$ cat src/rtl/byte_word_packer.sv
// ============================================================================
// Module   : byte_word_packer
// Purpose  : Packs four zero-extended byte results into one 32-bit word, with
//            early flush of a partial word and per-lane byte enables.
//            Optional macro: PACKER_ZERO_EXT_CHECK_EN (adds sticky err port).
// Revision : 1.0 - initial release
// ============================================================================
`default_nettype none

module byte_word_packer #(
    parameter int N     = 32,
    parameter int CNT_W = 16
) (
    input  logic             clk,
    input  logic             rst,
    input  logic             in_valid,
    output logic             in_ready,
    input  logic [N-1:0]     in_data,
    input  logic             in_last,
    output logic             out_valid,
    input  logic             out_ready,
    output logic [N-1:0]     out_word,
    output logic [3:0]       out_byte_en,
    output logic [CNT_W-1:0] out_count
`ifdef PACKER_ZERO_EXT_CHECK_EN
    ,
    output logic             err
`endif
);

    localparam logic [0:0] S_FILL = 1'b0;
    localparam logic [0:0] S_HOLD = 1'b1;

    logic [0:0]       state_q, state_d;
    logic [1:0]       ptr_q, ptr_d;
    logic [N-1:0]     acc_q, acc_d;
    logic [3:0]       en_q, en_d;
    logic [N-1:0]     out_word_q, out_word_d;
    logic [3:0]       out_be_q, out_be_d;
    logic [CNT_W-1:0] out_count_q, out_count_d;

    logic             w_in_xfer;
    logic             w_out_xfer;
    logic             w_complete;
    logic [N-1:0]     w_acc_merged;
    logic [3:0]       w_en_merged;

    assign w_in_xfer  = in_valid && in_ready;
    assign w_out_xfer = out_valid && out_ready;
    assign w_complete = w_in_xfer && ((ptr_q == 2'd3) || in_last);

    // ------------------------------------------------------------------
    // Output-side FSM: state register
    // ------------------------------------------------------------------
    always_ff @(posedge clk or posedge rst) begin
        if (rst) begin
            state_q <= S_FILL;
        end else begin
            state_q <= state_d;
        end
    end

    // A completion in the same cycle as a drain reloads the holding slot.
    always_comb begin
        state_d = state_q;
        case (state_q)
            S_FILL: begin
                if (w_complete) begin
                    state_d = S_HOLD;
                end
            end
            S_HOLD: begin
                if (w_complete) begin
                    state_d = S_HOLD;
                end else if (out_ready) begin
                    state_d = S_FILL;
                end
            end
            default: begin
                state_d = S_FILL;
            end
        endcase
    end

    always_comb begin
        out_valid = (state_q == S_HOLD);
        in_ready  = !out_valid || out_ready;
    end

    // ------------------------------------------------------------------
    // Accumulator lane merge
    // ------------------------------------------------------------------
    always_comb begin
        w_acc_merged                        = acc_q;
        w_acc_merged[{ptr_q, 3'b000} +: 8]  = in_data[7:0];
        w_en_merged                         = en_q | (4'b0001 << ptr_q);
    end

    always_comb begin
        acc_d = acc_q;
        en_d  = en_q;
        ptr_d = ptr_q;
        if (w_in_xfer) begin
            if (w_complete) begin
                acc_d = '0;
                en_d  = '0;
                ptr_d = '0;
            end else begin
                acc_d = w_acc_merged;
                en_d  = w_en_merged;
                ptr_d = ptr_q + 2'd1;
            end
        end
    end

    always_comb begin
        out_word_d  = out_word_q;
        out_be_d    = out_be_q;
        out_count_d = out_count_q + {{(CNT_W-1){1'b0}}, w_out_xfer};
        if (w_complete) begin
            out_word_d = w_acc_merged;
            out_be_d   = w_en_merged;
        end
    end

    always_ff @(posedge clk or posedge rst) begin
        if (rst) begin
            ptr_q       <= '0;
            acc_q       <= '0;
            en_q        <= '0;
            out_word_q  <= '0;
            out_be_q    <= '0;
            out_count_q <= '0;
        end else begin
            ptr_q       <= ptr_d;
            acc_q       <= acc_d;
            en_q        <= en_d;
            out_word_q  <= out_word_d;
            out_be_q    <= out_be_d;
            out_count_q <= out_count_d;
        end
    end

    assign out_word    = out_word_q;
    assign out_byte_en = out_be_q;
    assign out_count   = out_count_q;

`ifdef PACKER_ZERO_EXT_CHECK_EN
    logic err_q, err_d;

    // Sticky flag: any accepted byte with non-zero upper bits.
    assign err_d = err_q || (w_in_xfer && (|in_data[N-1:8]));

    always_ff @(posedge clk or posedge rst) begin
        if (rst) begin
            err_q <= 1'b0;
        end else begin
            err_q <= err_d;
        end
    end

    assign err = err_q;
`else
    logic w_unused_upper;
    assign w_unused_upper = ^in_data[N-1:8];
`endif

endmodule

`default_nettype wire
$ cat config.mk
export PLATFORM = ihp-sg13g2
export DESIGN_NAME = byte_word_packer
export DESIGN_NICKNAME = d
export VERILOG_FILES = /design/src/rtl/byte_word_packer.sv
export SDC_FILE = /design/constraint.sdc
export NUM_CORES = 1
export LEC_CHECK = 0
export ABC_AREA = 0
export BUFFER_PORTS_ARGS = -buffer_cell sg13g2_buf_2
export CAP_MARGIN = 20
export CORE_ASPECT_RATIO = 0.75
export CORE_MARGIN = 20
export CORE_UTILIZATION = 42
export CTS_CLUSTER_SIZE = 5
export DETAILED_ROUTE_END_ITERATION = 16
export GPL_TIMING_DRIVEN = 0
export PLACE_DENSITY = 0.72
export SLEW_MARGIN = 20
export SYNTH_ARGS = -nofsm -noshare
export SYNTH_HDL_FRONTEND = slang
export SYNTH_SLANG_ARGS = --single-unit
$ cat constraint.sdc
create_clock -name clk -period 5.65 [get_ports clk]
set_clock_uncertainty 0.05 [all_clocks]
set_input_delay 0 -clock clk [delete_from_list [all_inputs] [get_ports clk]]
set_output_delay 0 -clock clk [all_outputs]
set_load 0.01 [all_outputs]
### After elaboration in Yosys (flattened, before gate mapping)

Cells that the tools add are included.

| cells by class | value |
|---|---|
| add/sub/neg operators | 3 |
| eq/ne operators | 1 |
| shift-type cells | 3 |
| multiplexer cells | 8 |
| bitwise logic cells | 2 |
| reduce and logical (&&, ||, !) cells | 6 |

Operator list:

| cell | number |
|---|---|
| bitwise mux 32 bit | 1 |
| 2-to-1 mux 32 bit | 1 |
| variable shift 8 x 7 -> 32 bit, first input constant | 1 |
| indexed part select 8 x 7 -> 32 bit | 1 |
| adder 16 x 1 -> 16 bit | 1 |
| negator 5 -> 7 bit | 1 |
| 2-to-1 mux 4 bit | 1 |
| OR 4 bit | 1 |
| << shifter 1 x 2 -> 4 bit, first input constant | 1 |
| logical AND 1 bit | 3 |
| 2-to-1 mux 1 bit | 3 |
| adder 2 x 1 -> 2 bit, second input constant | 1 |
| equality test 2 bit, second input constant | 1 |
| logical OR 1 bit | 2 |
| 2-to-1 mux 2 bit | 1 |
| one-hot mux 1 bit (2 select lines) | 1 |
| logical NOT 1 bit | 1 |
| NOT 1 bit | 1 |

| storage, ports and cells | value |
|---|---|
| bits in registers | 91 |
| bits of input ports | 37 |

### Longest topological paths before layout

Gate-level depths: netlist (run 1).

| logic depth | value |
|---|---|
| depth in word-level cells | 6 |
| gate-level depth with buffers | 8 |
| gate-level depth less buffers | 4 |

### Least setup slack after synthesis (run 1)

Ideal clock, no wire load.

| timing | value |
|---|---|
| path kind | reg-to-reg |
| start point | reg out_count_q[0] (netlist: out_count[0]) |
| end point | reg out_count_q[15] (netlist: out_count[15]) |
| data arrival time | 1.029 ns |
| setup slack | 4.448 ns |
| cell stages (with the launch flop) | 5 |
| clock period less this slack | 1.202 ns |
| cells stage by stage | dfrbpq_1 nand4_1 nor4_2 nand4_1 xnor2_1 |

| on the way | value |
|---|---|
| cells in the longest elaborated chain, start to end | 1 |

Ends and longest elaborated chain:

| item | RTL line | RTL |
|---|---|---|
| start, declared | 40 | `logic [CNT_W-1:0] out_count_q, out_count_d;` |
| start signal, assigned | 140 | `out_count_q <= out_count_d;` |
| adder 16 x 1 -> 16 bit | 119 | `out_count_d = out_count_q + {{(CNT_W-1){1'b0}}, w_out_xfer};` |
| via out_count_d[15] | 40 |  |

The timed path passes the listed nets, and every way through them passes these cells.
A chain may end at the register's enable or synchronous reset.

### Final worst setup path (run 1)

| timing | value |
|---|---|
| start point | reg ptr_q[0] |
| end point | reg out_be_q[1] (netlist: out_byte_en[1]) |

| on the way | value |
|---|---|
| cells in the longest elaborated chain, start to end | 3 |

Ends and longest elaborated chain:

| item | RTL line | RTL |
|---|---|---|
| start, declared | 35 | `logic [1:0] ptr_q, ptr_d;` |
| start signal, assigned | 135 | `ptr_q <= ptr_d;` |
| equality test 2 bit | 50 | `assign w_complete = w_in_xfer && ((ptr_q == 2'd3) \|\| in_last);` |
| logical OR 1 bit | 50 |  |
| logical AND 1 bit | 50 |  |
| end signal, assigned | 139 | `out_be_q <= out_be_d;` |
| end, declared | 39 | `logic [3:0] out_be_q, out_be_d;` |

Parallel ways exist; a longest one is shown, timed or not.

==> results of run 1 <==
-- synthesized netlist by cell type (all sizes together) --
| master | count |
|---|---|
| or3 | 1 |
| a21o | 10 |
| o21ai | 51 |
| inv | 14 |
| nand2 | 61 |
| nor4 | 2 |
| dfrbpq | 91 |
| and4 | 1 |
| nand2b | 10 |
| and3 | 1 |
| a21oi | 38 |
| buf | 27 |
| and2 | 11 |
| nor2b | 17 |
| nor2 | 12 |
| mux2 | 9 |
| nor3 | 3 |
| xor2 | 4 |
| xnor2 | 13 |
| nand3 | 6 |
| nand4 | 13 |
| a22oi | 8 |
| nand3b | 1 |
-- cell families after synthesis --
family          Yosys count
compound gates          107
xor+xnor                 17
buf+inv                  41
flops                    91
mux                       9
simple gates            139
-- placed cells by master (no fill, tap or decap), types with 4 or more instances in the layout --
master / instances
o21ai_1: 51
buf_2: 73
nand2_1: 61
buf_1: 62
dfrbpq_1: 91
dlygate4sd3_1: 11
a21o_1: 10
inv_1: 19
xor2_1: 4
and2_1: 11
nand4_1: 13
nand2b_1: 10
a21oi_1: 38
a22oi_1: 8
mux2_1: 9
buf_16: 16
nand3_1: 6
xnor2_1: 13
nor2b_1: 17
nor2_1: 11
-- layout make-up --
type	instances	area, um^2
Sequential cell	91	4460
Clock buffer	17	749
Inverter	14	76.2
Multi-Input combinational cell	272	2630
Buffer	27	210
Timing Repair Buffer	119	1080
Clock inverter	5	27.2
Fill cell	918	7500
-- state kept, by name, summed over array words and instances (netlist names) --
name	cells
out_valid	1
out_word	32
acc_q	32
out_byte_en	4
out_count	16
ptr_q	2
en_q	4
-- final timing paths --
kind,startpoint,endpoint,slack [ps],depth (start not counted)
max,ptr_q[0],out_byte_en[1],3920,10
min,in_valid,acc_q[15],30,5
max reg2reg,ptr_q[0],out_byte_en[1],3920,10
min reg2reg,acc_q[29],acc_q[29],220,1
max in group asynchronous,rst,out_count[6],5020,5
min in group asynchronous,rst,out_count[9],240,4
-- metrics by stage --
stage | setup slack, ps | util
2_1_floorplan | 3820 | -
3_3_place_gp | 3200 | 0.476
3_5_place_dp | 3920 | 0.495
4_1_cts | 3920 | 0.552
5_1_grt | 3830 | 0.552
6_report | 3920 | 0.552
-- tightest hold or removal path: stages --
cell and delay (ps):
buf_2 70, nand2_1 60, or3_1 90, buf_1 70, o21ai_1 60
-- power groups by stage --
stage,clock [uW],combinational (uW),sequential (uW)
2_1_floorplan,0,192,1180
3_3_place_gp,0,347,1170
3_5_place_dp,0,372,1170
4_1_cts,627,382,1160
5_1_grt,648,419,1180
6_report,621,378,1160
-- metal layers --
layer	global-route usage	vias up	wire length, um	part of all wire
Metal1	-	1722	-	-
Metal5	0	-	78	0.0050
Metal4	0.000300	6	466	0.030
Metal3	0.123	89	7400	0.48
Metal2	0.165	1545	7570	0.49
==> flow_summary.json, run 1 <==
{
  "final.setup.tns_ps": 0,
  "wire_per_inst_um": 28.5,
  "finalMaxSlewViolations": 0,
  "drv_fanout": 1,
  "grt_use_total": 0.0711,
  "power_switching_uw": 469,
  "place_area_um2": 8280,
  "synth-xor-area-share": 0.0335,
  "synth_comb_area_leader": "simple AND/OR/NAND/NOR gates",
  "place.gp.congestion": 0.487,
  "cts_tree": "built",
  "insertedDiodeCount": 0,
  "p_int_uw": 1690,
  "yosysSeqAreaShare": 0.605,
  "die_y_um": 155,
  "first_pass_iters": 4,
  "final-setup-viol-count": 0,
  "routed-via-count": 3362,
  "status": "finished, violations left",
  "power.leakage_uw": 0.528,
  "path_clk_slew_ps": 30,
  "p_per_area_nw_per_um2": 234,
  "power_uw": 2160,
  "synth.area.mux_share": 0.0221,
  "yosysTopAreaCell": "dfrbpq_1",
  "syn_area_um2": 7370,
  "die_area_um2": 29900,
  "cpMaxStageDelayCell": "buf_1",
  "critPathTopFamily": "buffers and inverters",
  "stdcell_count": 545,
  "htree_levels": 4,
  "synthesis.nets": 441,
  "tightest_slew_ps": 365,
  "grt_first_pass_wirelength_mm": 24.1,
  "crit_buf_inv": 7,
  "crit_top_cell": "buf_2",
  "yosys.area_share.simple": 0.162,
  "rsz0062_at_grt": "no",
  "design_area_um2": 9230,
  "io_buffers": 65,
  "nets": 579,
  "critical_path_arrival_ps": 1860,
  "first_global_vias": 3571,
  "ys_seq_elements": 91,
  "required_ps": 5780,
  "synth_top_cell_area_share": 0.605,
  "start_util": 0.441,
  "end_kind": "flip-flop",
  "finalHoldViolCount": 0,
  "totalWireLength_mm": 15.5,
  "core_area_um2": 16700,
  "top_level_ports": 91,
  "syn_avg_cell_area_um2": 18.3,
  "synth.distinct_cells": 25,
  "rows": 29,
  "hold_path_class": "in2reg",
  "grt_start_max_net_pins": 17,
  "die_w_um": 193,
  "seqPwrFrac": 0.538,
  "synth_compound_area_frac": 0.138,
  "clock_latency_ps": 300,
  "crit_fanout": 8,
  "fmaxAchievable_mhz": 577,
  "worstSetupStartpointType": "flip-flop",
  "drive_gt1_frac": 0.171,
  "finalCritPeriodShare": 0.307,
  "violations": "max-fanout violations",
  "syn_inst": 404,
  "route.detailed.drc": 0,
  "timing.hold.ws_ps": 33.8,
  "cts-root-buf": "buf_8",
  "swShare": 0.217,
  "finalCriticalPeriod_ps": 1730,
  "synthTopCellsByArea": "dfrbpq_1 (60%), o21ai_1 (6.3%), nand2_1 (6.0%)",
  "yosysWarnings": 1,
  "peakVddDrop_mv": 4.62,
  "drt_iter0_drc": 143,
  "crit_chain": "buf_2, buf_1, a21o_1, nand3_1, buf_2, buf_2, buf_1, buf_2, buf_1, a21o_1",
  "clock_path_buffers": 2,
  "postCtsHoldBufs": 11,
  "globalRouteOverflowTotal": 0,
  "slowest_delay_ps": 240,
  "antenna_found_initial": 0,
  "pwr-share-comb": 0.175,
  "vias_per_cell": 6.17,
  "cts_buffers": 17,
  "max_slew_margin": 0.854,
  "cts-resized-gates": 0,
  "nWellTaps": 0,
  "worstSetupPathType": "reg2reg",
  "clock-sinks": 91,
  "power_frac_clock": 0.287,
  "synthToLayoutAreaGrowth_pct": 25.2,
  "ant_nets": 0,
  "cts_post_setup_buffers_inserted": 0,
  "hpwl_mm": 11.9,
  "dp.cells": 512,
  "cap_violations": 0
}
No activity file was read; power rests on OpenSTA's default activity.
==> run 2: changes to the inputs <==
PLACE_DENSITY = 0.75   (was 0.72)
clock period = 1.5 ns   (was 5.65 ns; I/O delays follow)
==> run 2 against run 1 <==
  * The run still ends with max-fanout violations unresolved
  * Combinational power rose to 3.8 times the previous value
  * Setup slack got worse by 3800 ps
  * Clock-buffer cell count stayed put
  * Non-clock buffer count up 1
  * First-iteration DRC count increased by 63%
  * Maximum frequency rose by 21%
  * Sequential power increased to 3.8 times the previous value
  * Critical path depth is the same
  * Design area rose by 0.77%
  * Critical path type unchanged
  * Power grew to 3.8 times the previous value
==> flow_summary.json, run 2 (same netlist as run 1, synthesis figures left out) <==
{
  "first_pass_iters": 4,
  "clock_latency_ps": 300,
  "nets": 580,
  "grt_first_pass_wirelength_mm": 24.8,
  "ff2ff_path_depth": 10,
  "cts-root-buf": "buf_8",
  "critPathLaunch": "ptr_q[0]",
  "fmaxAchievable_mhz": 697,
  "swShare": 0.219,
  "crit_chain": "buf_2, buf_2, a21o_1, nand3_1, buf_2, buf_2, buf_4, buf_2, buf_2, o21ai_1",
  "insertedDiodeCount": 0,
  "critical_path_arrival_ps": 1550,
  "rows": 29,
  "routed-via-count": 3459,
  "end_kind": "flip-flop",
  "route.detailed.drc": 0,
  "first_global_vias": 3580,
  "final_cell_mix": "dfrbpq_1 (91), buf_2 (79), nand2_1 (61)",
  "cts_tree": "built",
  "status": "finished, violations left",
  "hold_path_class": "in2reg",
  "cts_buffers": 17,
  "die_w_um": 193,
  "antenna_found_initial": 0,
  "cp.depth": 10,
  "vias_per_cell": 6.34,
  "finalMaxSlewViolations": 0,
  "final_common_cell": "dfrbpq_1",
  "globalRouteOverflowTotal": 0,
  "core_area_um2": 16700,
  "finalCriticalPeriod_ps": 1430,
  "power.leakage_uw": 0.531,
  "final_core_util": 0.556,
  "place.gp.congestion": 0.501,
  "reg2reg_setup_slack_ps": 70,
  "p_int_uw": 6390,
  "p_per_area_nw_per_um2": 881,
  "hpwl_mm": 12.2,
  "critPathTopFamily": "buffers and inverters",
  "grt_use_total": 0.0743,
  "slowest_delay_ps": 170,
  "top_level_ports": 91,
  "cap_violations": 0,
  "ant_nets": 0,
  "peakVddDrop_mv": 22.7,
  "die_area_um2": 29900,
  "power_frac_clock": 0.288,
  "cpMaxStageDelayCell": "dfrbpq_1",
  "tightest_slew_ps": 391,
  "cp-endpoint": "out_word[12]",
  "crit_fanout": 8,
  "clock_path_buffers": 2,
  "totalWireLength_mm": 16.3,
  "crit_top_cell": "buf_2",
  "io_buffers": 65,
  "hp-start": "in_valid",
  "clock-sinks": 91,
  "start_util": 0.441,
  "required_ps": 1620,
  "max_slew_margin": 0.844,
  "final-setup-viol-count": 0,
  "drive_gt1_frac": 0.194,
  "die_y_um": 155,
  "synthToLayoutAreaGrowth_pct": 26.2,
  "finalHoldViolCount": 0,
  "final.setup.tns_ps": 0,
  "rsz0062_at_grt": "no",
  "power_switching_uw": 1800,
  "drt_iter0_drc": 233,
  "worstSetupStartpointType": "flip-flop",
  "seqPwrFrac": 0.535,
  "crit_buf_inv": 7,
  "path_clk_slew_ps": 30,
  "worstSetupPathType": "reg2reg",
  "violations": "max-fanout violations",
  "pwr-share-comb": 0.177,
  "htree_levels": 4,
  "nWellTaps": 0,
  "drv_fanout": 1,
  "grt_start_max_net_pins": 17,
  "rr_startpoint": "ptr_q[0]",
  "wire_per_inst_um": 29.8,
  "rr_endpoint": "out_word[12]",
  "finalCritPeriodShare": 0.956
}
run 2: cell types whose count changed in the layout (fill, tap and decap cells not counted), sizes merged:
cell,delta
buf,+1
run 2: worst min-delay path by stage:
stage | cells after the start | slack (ps) | end
after floorplan | 2 | 60 | out_count[0]
after global placement | 3 | 160 | out_count[0]
after detailed placement | 3 | 160 | out_count[0]
after CTS | 5 | 20 | acc_q[15]
after global routing | 5 | 30 | acc_q[15]
final | 5 | 50 | acc_q[15]
run 2: cell type report:
cell class / count / area [um^2]
fillers: 888 / 7430
flip-flops and latches: 91 / 4460
multi-input cells: 272 / 2630
repair buffers: 120 / 1140
clock buffers: 17 / 749
plain buffers: 27 / 212
inverters: 14 / 78.0
clock inverters: 5 / 27.2
run 2: power groups by stage:
stage | Combinational [uW] | Sequential [uW] | Clock [uW]
2_1_floorplan | 725 | 4430 | 0
3_3_place_gp | 1300 | 4390 | 0
3_5_place_dp | 1400 | 4410 | 0
4_1_cts | 1440 | 4380 | 2390
5_1_grt | 1590 | 4440 | 2480
6_report | 1450 | 4380 | 2360
run 2: worst register-to-register path, stage delays in order (launching register included):
cell and delay (ps):
dfrbpq_1 170, buf_2 70, buf_2 120, a21o_1 140
nand3_1 80, buf_2 100, buf_2 110, buf_4 110
buf_2 90, buf_2 130, o21ai_1 110
run 2: metrics by stage:
stage	std cells	setup WS, ps	hold slack (ps)	total power (uW)	area (um^2)
final	546	66.1	46.8	8190	9300
after floorplan	404	298	64.7	5150	7380
after global routing	546	3.44	30.8	8500	9300
after CTS	543	4.82	16.2	8210	9230
after detailed placement	510	-160	159	5810	8260
after global placement	469	71.0	157	5680	7970
run 2: what timing repair did:
item	CTS	global route
endpoints found under the hold margin	45	0
pin swaps	0	1
gates resized for setup	5	11
hold buffers	11	0
setup endpoints to repair	32	38
setup buffers	0	3
run 2: layer usage:
layer / up-vias / GRT usage / wire length (um)
Metal1: 1727 / - / -
Metal2: 1625 / 0.176 / 8200
Metal3: 101 / 0.126 / 7620
Metal4: 6 / 0 / 453
Metal5: - / 0 / 7
==> run 3: changes to the inputs <==
BUFFER_PORTS_ARGS = -buffer_cell sg13g2_buf_1   (was -buffer_cell sg13g2_buf_2)
CORE_MARGIN = 25   (was 20)
==> run 3 against run 2 <==
  * The run still ends with max-fanout violations unresolved
  * Sequential power hardly changed
  * First-iteration DRC count shrank 9.0%
  * Power down 1.7%
  * Utilization is 0.87 points lower
  * Highest routed layer is now Metal4
==> flow_summary.json, run 3 (same netlist as run 1, synthesis figures left out) <==
{
  "pre_cts_slack_ps": -171,
  "totalWireLength_mm": 16.3,
  "fmaxAchievable_mhz": 709,
  "nWellTaps": 0,
  "drv_fanout": 1,
  "setup_ws_ps": 89.1,
  "required_ps": 1600,
  "stdcell_count": 543,
  "cts_buffers": 17,
  "start_util": 0.442,
  "final_common_cell": "buf_1",
  "grt_start_max_net_pins": 17,
  "finalHoldViolCount": 0,
  "drt_iter0_drc": 212,
  "grt_first_pass_wirelength_mm": 25.0,
  "cpMaxStageDelayCell": "dlygate4sd3_1",
  "grt_use_total": 0.0671,
  "vias_per_cell": 6.13,
  "grtUsagemetal4": 0,
  "fillers": 905,
  "violations": "max-fanout violations",
  "worstSetupStartpointType": "input pin",
  "p_per_area_nw_per_um2": 882,
  "antenna_found_initial": 0,
  "crit_buf_inv": 8,
  "drive_gt1_frac": 0.0700,
  "final-setup-viol-count": 0,
  "grt_most_used_layer": "Metal2",
  "tightest_slew_ps": 372,
  "cts-root-buf": "buf_8",
  "multi_input_area_um2": 2630,
  "route.detailed.drc": 0,
  "insertedDiodeCount": 0,
  "dp.cells": 511,
  "crit_chain": "dlygate4sd3_1, buf_1, buf_1, a21o_1, nand3_1, buf_2, buf_2, buf_4, buf_2, buf_4, o21ai_1",
  "htree_levels": 4,
  "nets": 577,
  "top_level_ports": 91,
  "clock_path_buffers": 2,
  "io_buffers": 65,
  "final.setup.tns_ps": 0,
  "die_y_um": 165,
  "worstSetupPathType": "in2reg",
  "first_global_vias": 3529,
  "holdPathStages": 5,
  "ff2ff_path_depth": 9,
  "synthToLayoutAreaGrowth_pct": 23.8,
  "seq_area_um2": 4460,
  "slowest_delay_ps": 350,
  "clock-sinks": 91,
  "globalRouteOverflowTotal": 0,
  "finalCritPeriodShare": 0.941,
  "final_cell_mix": "buf_1 (118), dfrbpq_1 (91), nand2_1 (61)",
  "crit_top_cell": "buf_2",
  "metal3_usage": 0.114,
  "peakVddDrop_mv": 18.8,
  "critPathTopFamily": "buffers and inverters",
  "cp.depth": 11,
  "rows": 29,
  "finalMaxSlewViolations": 0,
  "path_clk_slew_ps": 30,
  "crit_fanout": 8,
  "finalCriticalPeriod_ps": 1410,
  "end_kind": "flip-flop",
  "place.gp.congestion": 0.510,
  "routed-via-count": 3328,
  "status": "finished, violations left",
  "rsz0062_at_grt": "no",
  "critical_path_arrival_ps": 1510,
  "wire_per_inst_um": 30.0,
  "metal2_usage": 0.160,
  "hpwl_mm": 12.7,
  "first_pass_iters": 4,
  "clock_latency_ps": 290,
  "max_slew_margin": 0.852,
  "core_area_um2": 16700,
  "die_w_um": 203,
  "hold_path_class": "in2reg",
  "cap_violations": 0,
  "cts_tree": "built",
  "die_area_um2": 33400,
  "power.leakage_uw": 0.529,
  "ant_nets": 0
}
[run 3: cell types whose count changed in the layout (fill, tap and decap cells not counted), sizes merged]
| cell | delta |
|---|---|
| dlygate4sd3 | -1 |
| buf | -2 |
[run 3: layout make-up]
cell class / count / share of cell area
clock inverters: 5 / 0.00298
repair buffers: 117 / 0.106
plain buffers: 27 / 0.0231
flip-flops and latches: 91 / 0.488
clock buffers: 17 / 0.0821
multi-input cells: 272 / 0.289
inverters: 14 / 0.00855
[run 3: final timing paths]
kind | startpoint | to | slack [ps]
max in group asynchronous | rst | acc_q[20] | 770
worst min register to register | en_q[3] | en_q[3] | 220
worst min-delay path | in_valid | acc_q[19] | 80
worst max register to register | ptr_q[0] | acc_q[16] | 90
min in group asynchronous | rst | out_word[20] | 200
worst max-delay path | in_last | out_word[3] | 90
[run 3: routing by layer]
| metal | wire (um) | vias to the layer above |
|---|---|---|
| Metal1 | - | 1717 |
| Metal2 | 8280 | 1546 |
| Metal3 | 7700 | 65 |
| Metal4 | 289 | 0 |
| Metal5 | 0 | - |
[run 3: through the flow]
stage	hold WS, ps	area (um^2)	utilization	power (uW)
floorplan	64.7	7380	-	5150
global placement	174	7850	0.470	5620
detailed placement	185	8150	0.489	5740
CTS	54.3	9100	0.546	8100
global route	64.7	9130	0.547	8400
finish	81.1	9130	0.547	8050
[run 3: report_power, final]
part	total, uW	switching [uW]	internal [uW]
Clock	2330	726	1600
Combinational	1350	784	565
Sequential	4370	241	4130
[run 3: repair_timing]
| action | CTS | global route |
|---|---|---|
| resized for setup | 4 | 8 |
| hold buffers | 10 | 0 |
| pin swaps | 0 | 1 |
| hold endpoints to repair | 30 | 0 |
| setup endpoints to repair | 24 | 39 |
| setup buffers | 0 | 0 |
[run 3: worst min-delay path, cell delays in order]
cell     delay [ps]
buf_1            90
buf_1           110
nand4_1          50
a21oi_1          60
a21o_1           80
